<file path="config.mk">
export PLATFORM = ihp-sg13g2
export DESIGN_NAME = burst_address_mapper
export DESIGN_NICKNAME = d
export VERILOG_FILES = /design/src/rtl/mc_pkg.sv /design/src/rtl/addr_field_decode.sv /design/src/rtl/burst_address_mapper.sv
export SDC_FILE = /design/constraint.sdc
export NUM_CORES = 1
export LEC_CHECK = 0
export BUFFER_PORTS_ARGS = -buffer_cell sg13g2_buf_2
export CORE_MARGIN = 20
export CORE_UTILIZATION = 50
export DETAILED_ROUTE_END_ITERATION = 7
export PLACE_DENSITY_LB_ADDON = 0.12
export SYNTH_ARGS = -nofsm -noshare
export SYNTH_HDL_FRONTEND = slang
export SYNTH_HIERARCHICAL = 1
export SYNTH_SLANG_ARGS = --single-unit
export TNS_END_PERCENT = 20
</file>
<file path="constraint.sdc">
create_clock -name clk -period 1.35 [get_ports clk]
set_clock_uncertainty 0.1 [all_clocks]
set_input_delay 0.0675 -clock clk [delete_from_list [all_inputs] [get_ports clk]]
set_output_delay 0.0675 -clock clk [all_outputs]
set_load 0.05 [all_outputs]
</file>
<file path="src/rtl/mc_pkg.sv">
// mc_pkg: shared geometry/state types and burst-length helper for the address mapper
package mc_pkg;
  typedef enum logic [2:0] {R11, R12, R13, R14, R15} row_widths;
  typedef enum logic [1:0] {C9, C10, C11} col_widths;
  typedef enum logic {IDLE, ISSUE} map_state_e;
  function automatic logic [31:0] burst_count(input logic [7:0] len, input int bb, input int cb);
    return ((32'(len) + 32'd1) * 32'(bb) + 32'(cb) - 32'd1) / 32'(cb);
  endfunction
endpackage

</file>
<file path="src/rtl/addr_field_decode.sv">
// addr_field_decode: splits a byte address into SDRAM column/row/bank/rank fields
// ADDR_MAPPER_BANK_XOR_EN: bank is XORed with the low row bits
module addr_field_decode
  import mc_pkg::*;
#(
  parameter int AW     = 32,
  parameter int DQ_W   = 16,
  parameter int ROW_W  = 16,
  parameter int BANK_W = 3,
  parameter int CS_W   = 1
) (
  input  logic [AW-1:0]     addr,
  input  row_widths         r_width,
  input  col_widths         c_width,
  input  logic              bor,
  output logic [CS_W-1:0]   rank,
  output logic [BANK_W-1:0] bank,
  output logic [ROW_W-1:0]  row,
  output logic [11:0]       column
);
  localparam int OB = $clog2(DQ_W / 8);
  logic [3:0] cw, rw;
  logic [AW-1:0] a, r_sh, h;
  logic [ROW_W-1:0] row_d;
  logic [BANK_W-1:0] bank_d;
  always_comb begin
    cw = 4'd9 + 4'(c_width);
    rw = 4'd11 + 4'(r_width);
    a = addr >> OB;
    r_sh = a >> cw;
    h = r_sh >> rw;
    column = 12'(a & ((AW'(1) << cw) - AW'(1)));
    row_d = ROW_W'(r_sh & ((AW'(1) << rw) - AW'(1)));
    bank_d = bor ? BANK_W'(h >> CS_W) : BANK_W'(h);
    rank = bor ? CS_W'(h) : CS_W'(h >> BANK_W);
    row = row_d;
`ifdef ADDR_MAPPER_BANK_XOR_EN
    bank = bank_d ^ row_d[BANK_W-1:0];
`else
    bank = bank_d;
`endif
  end
endmodule

</file>
<file path="src/rtl/burst_address_mapper.sv">
// burst_address_mapper: splits an INCR burst into per-column SDRAM commands
// ADDR_MAPPER_BANK_XOR_EN (in addr_field_decode): bank/row XOR swizzle
module burst_address_mapper
  import mc_pkg::*;
#(
  parameter int C_NASTI_ADDR_WIDTH = 32,
  parameter int C_NASTI_DATA_WIDTH = 64,
  parameter int C_NASTI_ID_WIDTH   = 4,
  parameter int C_CS_WIDTH         = 1,
  parameter int C_DQ_WIDTH         = 16,
  parameter int C_ROW_WIDTH        = 16,
  parameter int C_BANK_WIDTH       = 3,
  parameter int C_BL               = 8
) (
  input  logic                          clk,
  input  logic                          rst_n,
  input  row_widths                     r_width,
  input  col_widths                     c_width,
  input  logic                          bor,
  input  logic                          req_valid,
  output logic                          req_ready,
  input  logic [C_NASTI_ADDR_WIDTH-1:0] req_addr,
  input  logic [7:0]                    req_len,
  input  logic [C_NASTI_ID_WIDTH-1:0]   req_id,
  output logic                          cmd_valid,
  input  logic                          cmd_ready,
  output logic [C_CS_WIDTH-1:0]         cmd_rank,
  output logic [C_BANK_WIDTH-1:0]       cmd_bank,
  output logic [C_ROW_WIDTH-1:0]        cmd_row,
  output logic [11:0]                   cmd_column,
  output logic [C_NASTI_ID_WIDTH-1:0]   cmd_id,
  output logic                          cmd_last
);
  localparam int AW = C_NASTI_ADDR_WIDTH;
  localparam int BB = C_NASTI_DATA_WIDTH / 8;
  localparam int CB = C_BL * C_DQ_WIDTH / 8;
  localparam logic [AW-1:0] ALIGN = ~AW'(CB - 1);
  localparam logic [AW-1:0] STEP = AW'(CB);
  map_state_e state, nxt;
  logic [AW-1:0] addr_q;
  logic [31:0] cnt;
  logic [C_NASTI_ID_WIDTH-1:0] id_q;
  row_widths r_q;
  col_widths c_q;
  logic bor_q;
  assign req_ready = state == IDLE;
  assign cmd_valid = state == ISSUE;
  assign cmd_last = cmd_valid && cnt == 32'd1;
  assign cmd_id = id_q;
  always_comb
    nxt = state == IDLE ? (req_valid ? ISSUE : IDLE)
                        : (cmd_valid && cmd_ready && cmd_last ? IDLE : ISSUE);
  always_ff @(posedge clk or negedge rst_n)
    if (!rst_n) state <= IDLE;
    else state <= nxt;
  // geometry is captured with the request so the in-flight burst ignores later changes
  always_ff @(posedge clk or negedge rst_n)
    if (!rst_n) begin
      addr_q <= '0;
      cnt <= '0;
      id_q <= '0;
      r_q <= R11;
      c_q <= C9;
      bor_q <= 1'b0;
    end else if (req_valid && req_ready) begin
      addr_q <= req_addr & ALIGN;
      cnt <= burst_count(req_len, BB, CB);
      id_q <= req_id;
      r_q <= r_width;
      c_q <= c_width;
      bor_q <= bor;
    end else if (cmd_valid && cmd_ready) begin
      addr_q <= addr_q + STEP;
      cnt <= cnt - 32'd1;
    end
  addr_field_decode #(
    .AW(AW), .DQ_W(C_DQ_WIDTH), .ROW_W(C_ROW_WIDTH), .BANK_W(C_BANK_WIDTH), .CS_W(C_CS_WIDTH)
  ) u_dec (
    .addr(addr_q), .r_width(r_q), .c_width(c_q), .bor(bor_q),
    .rank(cmd_rank), .bank(cmd_bank), .row(cmd_row), .column(cmd_column)
  );
endmodule

</file>
==> flow_summary_export.csv, run 1 <==
group,metric,value,unit
min_path,min_path_cells,4,
clocking,max-clock-path-buffers,2,
synthesis,synthFlopType,"dfrbpq_1",
drt,viasPerCell,5.97,
critical_path,reg2reg_from,"cnt[9]",
synthesis,yosysMostFrequentCell,"dfrbpq_1",
power_and_ir_drop,sw_frac_of_total,26.4,%
timing,relSlewSlack,90.2,%
critical_path,cp_data_arrival_time,1.61,ns
power_and_ir_drop,p_leak,394,nW
global_route,grt_pass1_vias,4932,
clocking,cts_tree,"done",
drt,drt-total-wl,20.4,mm
status,status,"finished with violations",
clocking,cts.sinks,71,
min_path,min_to,"addr_q[29]",
synthesis,syn-instance-count,555,
final_layout,n_antenna_cell,0,
synthesis,synth_top_area_share,39.4,%
synthesis,ys_seq_elements,71,
synthesis,yosys.area_share.simple,26.4,%
critical_path,r2r_setup_slack,-0.09,ns
floorplanning,initial_core_util,51.9,%
timing,fin_crit,1.78,ns
final_layout,final_core_util,73.3,%
synthesis,netlist_area,8840,um2
timing,fmax,563,MHz
floorplanning,io_pins,93,
min_path,min_path_type,"in -> reg",
global_route,grt_pass1_wl,32.0,mm
synthesis,synthTopCellsByCount,"dfrbpq_1 (71), nand2_1 (58), nor2_1 (48)",
drt,metal4_wirelength,840,um
drt,firstDrtPassIters,5,
critical_path,cp_common_cell,"a221oi_1",
clocking,clk_pin_slew,0.04,ns
synthesis,synth-seq-area-share,39.4,%
global_route,grt_max_degree,17,
clocking,root_buffer,"buf_4",
drt,wirelength_metal2,11.9,mm
critical_path,end_kind,"output pin",
status,violations,"fanout limit, setup timing",
floorplanning,dieHeight,173,um
timing,rsz0062_at_grt,"yes",
clocking,clk_latency,0.33,ns
drt,ant_nets,0,
critical_path,crit_slowest_cell,"mux4_1",
drt,drtIter0Drc,253,
floorplanning,core-area,17000,um2
critical_path,startpoint_type,"flop",
timing,fin_crit_sh,132,%
floorplanning,rows,34,
synthesis,yosysWarnings,4,
power_and_ir_drop,power_frac_comb,29.6,%
timing,hold_viol_final,0,
global_route,antenna_found_initial,0,
power_and_ir_drop,power_per_cell_area,590,nW/um2
timing,drv_fanout,1,
clocking,htreeDepth,4,
synthesis,ys_top_cells_by_area,"dfrbpq_1 (39%), mux4_1 (6.5%), mux2_1 (5.7%)",
min_path,hp-start,"req_addr[29]",
timing,worst_slew_pin_slew,0.246,ns
placement,io_buffers,83,
final_layout,design_area,12500,um2
synthesis,synth_xor_area_share,5.58,%
power_and_ir_drop,p_clk_share,21.4,%
timing,final_max_slew_viol_count,0,
synthesis,synth_comb_area_leader,"simple AND/OR/NAND/NOR gates",
drt,drc_errors,0,
critical_path,crit_type,"reg -> out",
critical_path,r2r_cells,7,
final_layout,drive_above_1_share,23.3,%
final_layout,fillers,751,
flow_run,maxCapViolCount,0,
drt,metal3_length,7.66,mm
final_layout,area_growth,41.1,%
floorplanning,nWellTaps,0,
placement,dp_hpwl,15.8,mm
synthesis,post-synth-top-area-cell,"dfrbpq_1",
critical_path,worstPathBufferInverterCount,3,
critical_path,cp_max_fo,7,
floorplanning,die_area,29900,um2
synthesis,synth-compound-area-share,9.85,%
placement,placed_area,10400,um2
power_and_ir_drop,netSwitchingPower,0.00195,W
critical_path,worstReg2RegEnd,"cnt[22]",
synthesis,synth_area_per_cell,15.9,um2
synthesis,yosysUniqueCellTypes,37,
synthesis,synth_mux_area_share,12.4,%
drt,vias,5037,
critical_path,crit_family,"compound AO/OA/AOI/OAI gates",
placement,gp_routability_congestion,0.521,
critical_path,crit_path_max_incr_delay,0.24,ns
critical_path,cp.required,1.18,ns
power_and_ir_drop,ir_drop,8.30,mV
global_route,grt-ovfl-total,0,
power_and_ir_drop,internal_power,0.00541,W
drt,wl_per_cell,24.2,um
clocking,cts_inserted_buffers,17,
global_route,grt_use_total,9.06,%
timing,setup_viol,27,
critical_path,cp_cell_sequence,"buf_8 -> mux4_1 -> inv_2 -> a221oi_1 -> nor3_1 -> a21o_1 -> a221oi_1 -> buf_4",
power_and_ir_drop,pwr-share-seq,49.0,%
timing,finalWorstSetupSlack,-0.428,ns
final_layout,fin_nets,886,
floorplanning,die_w,173,um
worst max-delay path by stage:
| stage | start | slack [ns] | cells after the start | endpoint |
|---|---|---|---|---|
| finish | c_q[0] | -0.43 | 8 | cmd_bank[1] |
| global route | c_q[0] | -0.55 | 8 | cmd_bank[1] |
| CTS | c_q[0] | -0.43 | 8 | cmd_bank[1] |
| detailed placement | c_q[0] | -0.1 | 8 | cmd_bank[1] |
| global placement | c_q[0] | -0.04 | 8 | cmd_bank[2] |
| floorplan | c_q[0] | -0.22 | 8 | cmd_bank[2] |
sequential cells by signal (all words and copies together), names as in the netlist:
register and count:
cnt 32, addr_q 28, cmd_id 4, r_q 3, c_q 2, bor_q 1, cmd_valid 1
through the flow:
step                      hold slack, ns  setup TNS (ns)  power [W]  setup WS (ns)  instances
final                              0.175           -2.95    0.00736         -0.428        844
after global routing               0.155           -5.95    0.00767         -0.547        844
after CTS                          0.161           -3.27    0.00720         -0.433        832
after detailed placement           0.134          -0.505    0.00539        -0.0983        748
after global placement             0.129          -0.243    0.00532        -0.0422        748
after floorplan                   0.0631          -0.651    0.00474         -0.215        557
cell usage in the layout, fill, tap and decap left out, types with 5 or more instances in the layout:
cell type,n
o21ai_1,46
nand2b_1,6
buf_2,89
a21o_1,7
a221oi_1,7
nor4_2,8
and2_1,22
a21oi_2,7
nand2_1,54
nand4_1,19
mux4_1,15
a21oi_1,10
dfrbpq_2,13
mux2_1,28
nor2_2,5
xor2_1,23
nand3_1,30
buf_8,53
dfrbpq_1,58
and4_1,5
dlygate4sd3_1,51
xnor2_1,11
buf_1,117
or3_1,7
nor2_1,44
a22oi_1,10
inv_1,30
buf_4,8
nor2b_1,10
nor3_1,17
power by group through the flow:
stage | registers [W] | logic [W] | clock network [W]
floorplan | 0.00361 | 0.00112 | 0
global placement | 0.00359 | 0.00173 | 0
detailed placement | 0.00361 | 0.00178 | 0
CTS | 0.00358 | 0.00201 | 0.00160
global route | 0.00364 | 0.00234 | 0.00169
finish | 0.00361 | 0.00218 | 0.00157
repair_timing:
action	4_1_cts	5_1_grt
hold endpoints to repair	48	0
endpoints found under the setup margin	30	58
gates resized for setup	55	52
hold buffers	51	0
pin swaps	12	29
setup buffers	2	12
routing by layer:
metal	part of all wire [%]	up-vias	GRT usage [%]
Metal5	0	-	0
Metal4	4.1	0	0.0449
Metal3	38	151	12.5
Metal2	58	2291	25.2
Metal1	-	2595	-
cell type report:
class	instances	area [um2]	share of cell area, %
clock buffer	22	428	3.43
clock inverter	9	49.0	0.393
inverter	25	143	1.15
multi-input combinational	417	4890	39.2
sequential	71	3500	28.1
tie	4	29.0	0.233
timing repair buffer	296	3430	27.5
worst reg2reg max path, stage by stage (launching register included):
cell      delay [ns]
dfrbpq_1        0.19
or3_1           0.17
nor4_2          0.19
buf_1           0.11
nand4_1         0.18
buf_2           0.15
or3_1           0.15
a21o_1          0.11
kinds of logic after synthesis:
logic type / count (synthesis)
and+or+nand+nor: 252
AOI/OAI and AO/OA: 87
DFF: 71
buffers and inverters: 65
muxes: 44
xor gates and xnor gates: 34
other: 2
No activity file was read; power rests on OpenSTA's default activity.
==> inputs of run 2 (changes only) <==
--- a/config.mk
+++ b/config.mk
@@ -6,6 +6,7 @@
 export NUM_CORES = 1
 export LEC_CHECK = 0
 export BUFFER_PORTS_ARGS = -buffer_cell sg13g2_buf_2
+export CORE_ASPECT_RATIO = 0.6
 export CORE_MARGIN = 20
 export CORE_UTILIZATION = 50
 export DETAILED_ROUTE_END_ITERATION = 7
@@ -14,4 +15,4 @@
 export SYNTH_HDL_FRONTEND = slang
 export SYNTH_HIERARCHICAL = 1
 export SYNTH_SLANG_ARGS = --single-unit
-export TNS_END_PERCENT = 20
+export TNS_END_PERCENT = 100
==> flow_summary_export.csv, run 2 (same netlist as run 1, synthesis figures left out) <==
group,metric,value,unit
status,status,"finished with violations",
status,violations,"fanout limit, setup timing",
timing,finalWorstSetupSlack,-0.510,ns
final_layout,layout_common_cells,"buf_1 (128), buf_2 (94), dfrbpq_1 (61)",
timing,hold_viol_final,0,
timing,drv_fanout,1,
critical_path,cp_max_fo,8,
critical_path,cp_data_arrival_time,1.69,ns
global_route,grt_pass1_wl,36.0,mm
critical_path,startpoint_type,"flop",
critical_path,cp.required,1.18,ns
timing,setup_viol,28,
drt,wirelength_metal2,12.1,mm
global_route,grt_max_degree,17,
clocking,cts_inserted_buffers,17,
global_route,grt_use_total,10.3,%
power_and_ir_drop,p_leak,363,nW
timing,final_max_slew_viol_count,0,
final_layout,regMostFlops,"cnt",
placement,io_buffers,83,
final_layout,area_growth,49.5,%
final_layout,drive_above_1_share,25.2,%
drt,wl_per_cell,27.7,um
floorplanning,core-area,16800,um2
critical_path,end_kind,"output pin",
timing,relSlewSlack,90.6,%
placement,dp_hpwl,16.7,mm
global_route,grt-ovfl-total,0,
timing,fin_crit_sh,138,%
min_path,min_path_type,"in -> reg",
clocking,max-clock-path-buffers,2,
final_layout,fillers,653,
power_and_ir_drop,ir_drop,9.30,mV
final_layout,final_common_cell,"buf_1",
placement,dpl_worst_slack,-0.131,ns
timing,fmax,538,MHz
drt,drtIter0Drc,551,
power_and_ir_drop,power_per_cell_area,644,nW/um2
global_route,antenna_found_initial,0,
final_layout,n_antenna_cell,0,
drt,metal4_wirelength,939,um
floorplanning,die_area,30300,um2
timing,worst_slew_pin_slew,0.236,ns
drt,drc_errors,0,
floorplanning,io_pins,93,
final_layout,largest_reg_flops,32,
drt,drt-total-wl,24.1,mm
timing,rsz0062_at_grt,"yes",
clocking,clk_latency,0.29,ns
drt,vias,5388,
floorplanning,rows,26,
floorplanning,initial_core_util,52.5,%
placement,gp_routability_congestion,0.549,
drt,viasPerCell,6.19,
drt,ant_nets,0,
final_layout,final_core_util,78.4,%
floorplanning,dieHeight,143,um
clocking,root_buffer,"buf_8",
flow_run,maxCapViolCount,0,
drt,firstDrtPassIters,5,
drt,metal3_length,11.0,mm
floorplanning,nWellTaps,0,
final_layout,fin_nets,912,
floorplanning,die_w,212,um
global_route,grt_pass1_vias,5473,
critical_path,crit_type,"reg -> out",
clocking,clk_pin_slew,0.03,ns
timing,fin_crit,1.86,ns
clocking,htreeDepth,4,
clocking,cts.sinks,71,
clocking,cts_tree,"done",
[run 2: cell count changes in the layout (fill, tap and decap cells not counted), moves of 3 or more]
cell / delta
buf_8: -7
dfrbpq_1: +3
nand2_2: +3
dfrbpq_2: -3
nand2_1: -3
buf_1: +11
buf_16: +17
buf_2: +5
[run 2: where the power goes]
group,switching (W),internal (W)
clock network,0.000769,0.00183
logic,0.00118,0.00113
registers,0.000214,0.00339
total,0.00216,0.00635
[run 2: routing by layer]
| metal | vias to the layer above | part of all wire [%] | GRT usage (%) |
|---|---|---|---|
| Metal3 | 231 | 46 | 17.3 |
| Metal5 | - | 0.26 | 0 |
| Metal1 | 2652 | - | - |
| Metal2 | 2493 | 50 | 24.9 |
| Metal4 | 12 | 3.9 | 0 |
[run 2: path summary, 6_finish.rpt]
check                      startpoint     endpoint  slack, ns  depth (start not counted)
max                            c_q[0]  cmd_bank[1]      -0.51                          8
min                        req_len[1]       cnt[3]       0.04                          5
max reg2reg                   cnt[10]      cnt[23]      -0.06                          7
min reg2reg                   cnt[31]      cnt[31]       0.20                          1
max in group asynchronous       rst_n      cnt[24]       0.37                          4
min in group asynchronous       rst_n   addr_q[17]       0.30                          2
[run 2: layout make-up]
cell class	instances	area [um2]	share of cell area (%)
Sequential cell	71	3500	26.5
Tie cell	4	29.0	0.220
Clock buffer	22	786	5.95
Clock inverter	9	49.0	0.371
Inverter	25	142	1.07
Multi-Input combinational cell	417	4910	37.2
Timing Repair Buffer	322	3800	28.7
[run 2: repair_timing]
item,4_1_cts,5_1_grt
endpoints found under the setup margin,25,63
pin swaps,24,28
setup buffers,17,23
hold buffers,50,0
endpoints found under the hold margin,49,0
gates resized for setup,92,38
[run 2: worst max-delay path: stages (launching register included)]
cell	delay, ns
dfrbpq_2	0.21
buf_8	0.11
mux4_1	0.26
nand2_2	0.07
a221oi_1	0.16
nor3_1	0.08
a21o_1	0.13
a221oi_1	0.19
buf_4	0.19
[run 2: through the flow]
step | hold WS (ns) | instance area (um2) | setup TNS, ns | cells | power [W]
2_1_floorplan | 0.0631 | 8860 | -0.585 | 557 | 0.00474
3_3_place_gp | 0.132 | 10600 | -0.353 | 759 | 0.00538
3_5_place_dp | 0.136 | 10600 | -0.495 | 759 | 0.00544
4_1_cts | 0.0354 | 12900 | -2.66 | 853 | 0.00833
5_1_grt | 0.0537 | 13200 | -5.97 | 870 | 0.00880
6_report | 0.0449 | 13200 | -3.21 | 870 | 0.00851
==> inputs of run 3 (changes only) <==
--- a/config.mk
+++ b/config.mk
@@ -5,7 +5,7 @@
 export SDC_FILE = /design/constraint.sdc
 export NUM_CORES = 1
 export LEC_CHECK = 0
-export BUFFER_PORTS_ARGS = -buffer_cell sg13g2_buf_2
+export BUFFER_PORTS_ARGS = -buffer_cell sg13g2_buf_1
 export CORE_ASPECT_RATIO = 0.6
 export CORE_MARGIN = 20
 export CORE_UTILIZATION = 50
==> flow_summary_export.csv, run 3 (same netlist as run 1, synthesis figures left out) <==
group,metric,value,unit
status,status,"finished with violations",
status,violations,"fanout limit, setup timing",
floorplanning,die_area,30300,um2
critical_path,cp_data_arrival_time,1.71,ns
placement,dp_hpwl,17.0,mm
timing,fmax,533,MHz
critical_path,startpoint_type,"flop",
timing,relSlewSlack,89.6,%
timing,drv_fanout,1,
final_layout,drive_above_1_share,17.4,%
min_path,min_path_cells,3,
final_layout,fillers,665,
global_route,grt_use_total,10.5,%
clocking,cts.sinks,71,
timing,rsz0062_at_grt,"yes",
timing,setup_viol,43,
critical_path,r2r_cells,16,
final_layout,design_area,13400,um2
timing,finalWorstSetupSlack,-0.526,ns
global_route,grt_pass1_vias,5506,
placement,gp_routability_congestion,0.543,
clocking,clk_latency,0.30,ns
timing,fin_crit_sh,139,%
drt,vias,5563,
drt,drt-total-wl,25.0,mm
clocking,root_buffer,"buf_8",
power_and_ir_drop,p_leak,350,nW
final_layout,fin_nets,925,
floorplanning,nWellTaps,0,
final_layout,n_antenna_cell,0,
min_path,min_to,"cnt[1]",
timing,whs,0.00784,ns
min_path,min_path_type,"in -> reg",
timing,hold_viol_final,0,
global_route,grt_pass1_wl,36.6,mm
critical_path,end_kind,"output pin",
timing,final_max_slew_viol_count,0,
critical_path,worstReg2RegEnd,"cnt[11]",
final_layout,layout_common_cells,"buf_1 (202), dfrbpq_1 (63), nand2_1 (55)",
drt,metal3_length,11.3,mm
drt,metal4_wirelength,1.27,mm
clocking,cts_tree,"done",
power_and_ir_drop,power_per_cell_area,655,nW/um2
final_layout,area_growth,51.1,%
critical_path,reg2reg_from,"cnt[9]",
floorplanning,core-area,16800,um2
drt,wl_per_cell,28.3,um
clocking,clk_pin_slew,0.03,ns
drt,drc_errors,0,
critical_path,cp_max_fo,6,
global_route,grt_max_degree,17,
placement,placed_area,10700,um2
critical_path,r2r_setup_slack,-0.28,ns
placement,io_buffers,83,
min_path,hp-start,"req_len[2]",
clocking,cts_inserted_buffers,17,
power_and_ir_drop,ir_drop,23.6,mV
timing,setup_tns,-5.34,ns
clocking,max-clock-path-buffers,2,
final_layout,final_common_cell,"buf_1",
floorplanning,initial_core_util,52.5,%
global_route,grt-ovfl-total,0,
drt,ant_nets,0,
final_layout,regMostFlops,"cnt",
drt,drtIter0Drc,527,
clocking,htreeDepth,4,
power_and_ir_drop,power,0.00876,W
placement,dpl_worst_slack,-0.177,ns
timing,fin_crit,1.88,ns
floorplanning,io_pins,93,
timing,worst_slew_pin_slew,0.260,ns
critical_path,cp.required,1.18,ns
final_layout,largest_reg_flops,32,
floorplanning,rows,26,
drt,wirelength_metal2,12.3,mm
drt,viasPerCell,6.29,
drt,firstDrtPassIters,4,
floorplanning,die_w,212,um
floorplanning,dieHeight,143,um
critical_path,crit_type,"reg -> out",
flow_run,maxCapViolCount,0,
global_route,antenna_found_initial,0,
[run 3: cell types whose count changed in the layout (fill, tap and decap cells not counted), sizes merged]
cell / change
buf: +17
dlygate4sd3: -3
[run 3: repair_timing]
action / 4_1_cts / 5_1_grt
endpoints found under the setup margin: 50 / 57
endpoints found under the hold margin: 49 / 0
gates resized for setup: 70 / 40
cloned: 0 / 0
pin swaps: 37 / 37
setup buffers: 34 / 25
hold buffers: 46 / 0
[run 3: how the worst max path moves through the flow]
stage	startpoint	slack [ns]	end	cells past startpoint
finish	c_q[0]	-0.53	cmd_bank[2]	8
global route	c_q[0]	-0.62	cmd_bank[2]	8
CTS	c_q[0]	-0.46	cmd_bank[2]	8
detailed placement	c_q[0]	-0.18	cmd_bank[2]	8
global placement	c_q[0]	-0.13	cmd_bank[2]	8
floorplan	c_q[0]	-0.22	cmd_bank[2]	8
[run 3: final cells by class]
class / instances / area (um2) / area share (%)
inverter: 25 / 143 / 1.07
sequential: 71 / 3490 / 26.1
clock inverter: 9 / 49.0 / 0.367
timing repair buffer: 335 / 3970 / 29.7
multi-input combinational: 417 / 4880 / 36.6
clock buffer: 23 / 793 / 5.94
tie: 4 / 29.0 / 0.217
[run 3: critical path, cell delays in order (launching register included)]
cell	delay [ns]
dfrbpq_2	0.21
buf_1	0.08
mux2_2	0.18
nor2_1	0.08
nor4_2	0.20
a22oi_1	0.11
a21o_1	0.17
a221oi_1	0.23
buf_8	0.15
[run 3: per-stage QoR]
step / util [%] / std cells
3_5_place_dp: 63.6 / 755
5_1_grt: 79.3 / 884
4_1_cts: 77.1 / 863
3_3_place_gp: 63.6 / 755
2_1_floorplan: - / 557
6_report: 79.3 / 884
[run 3: metal layers]
metal   track usage (%)  vias to the layer above  share of wire (%)
Metal5                0                        -               0.31
Metal2             25.1                     2630                 49
Metal3             17.5                      248                 45
Metal4            0.244                       13                5.1
Metal1                -                     2672                  -
[run 3: power breakdown]
group | internal [W] | switching (W) | total [W]
Combinational | 0.00125 | 0.00127 | 0.00252
Clock | 0.00184 | 0.000784 | 0.00262
Sequential | 0.00338 | 0.000233 | 0.00362
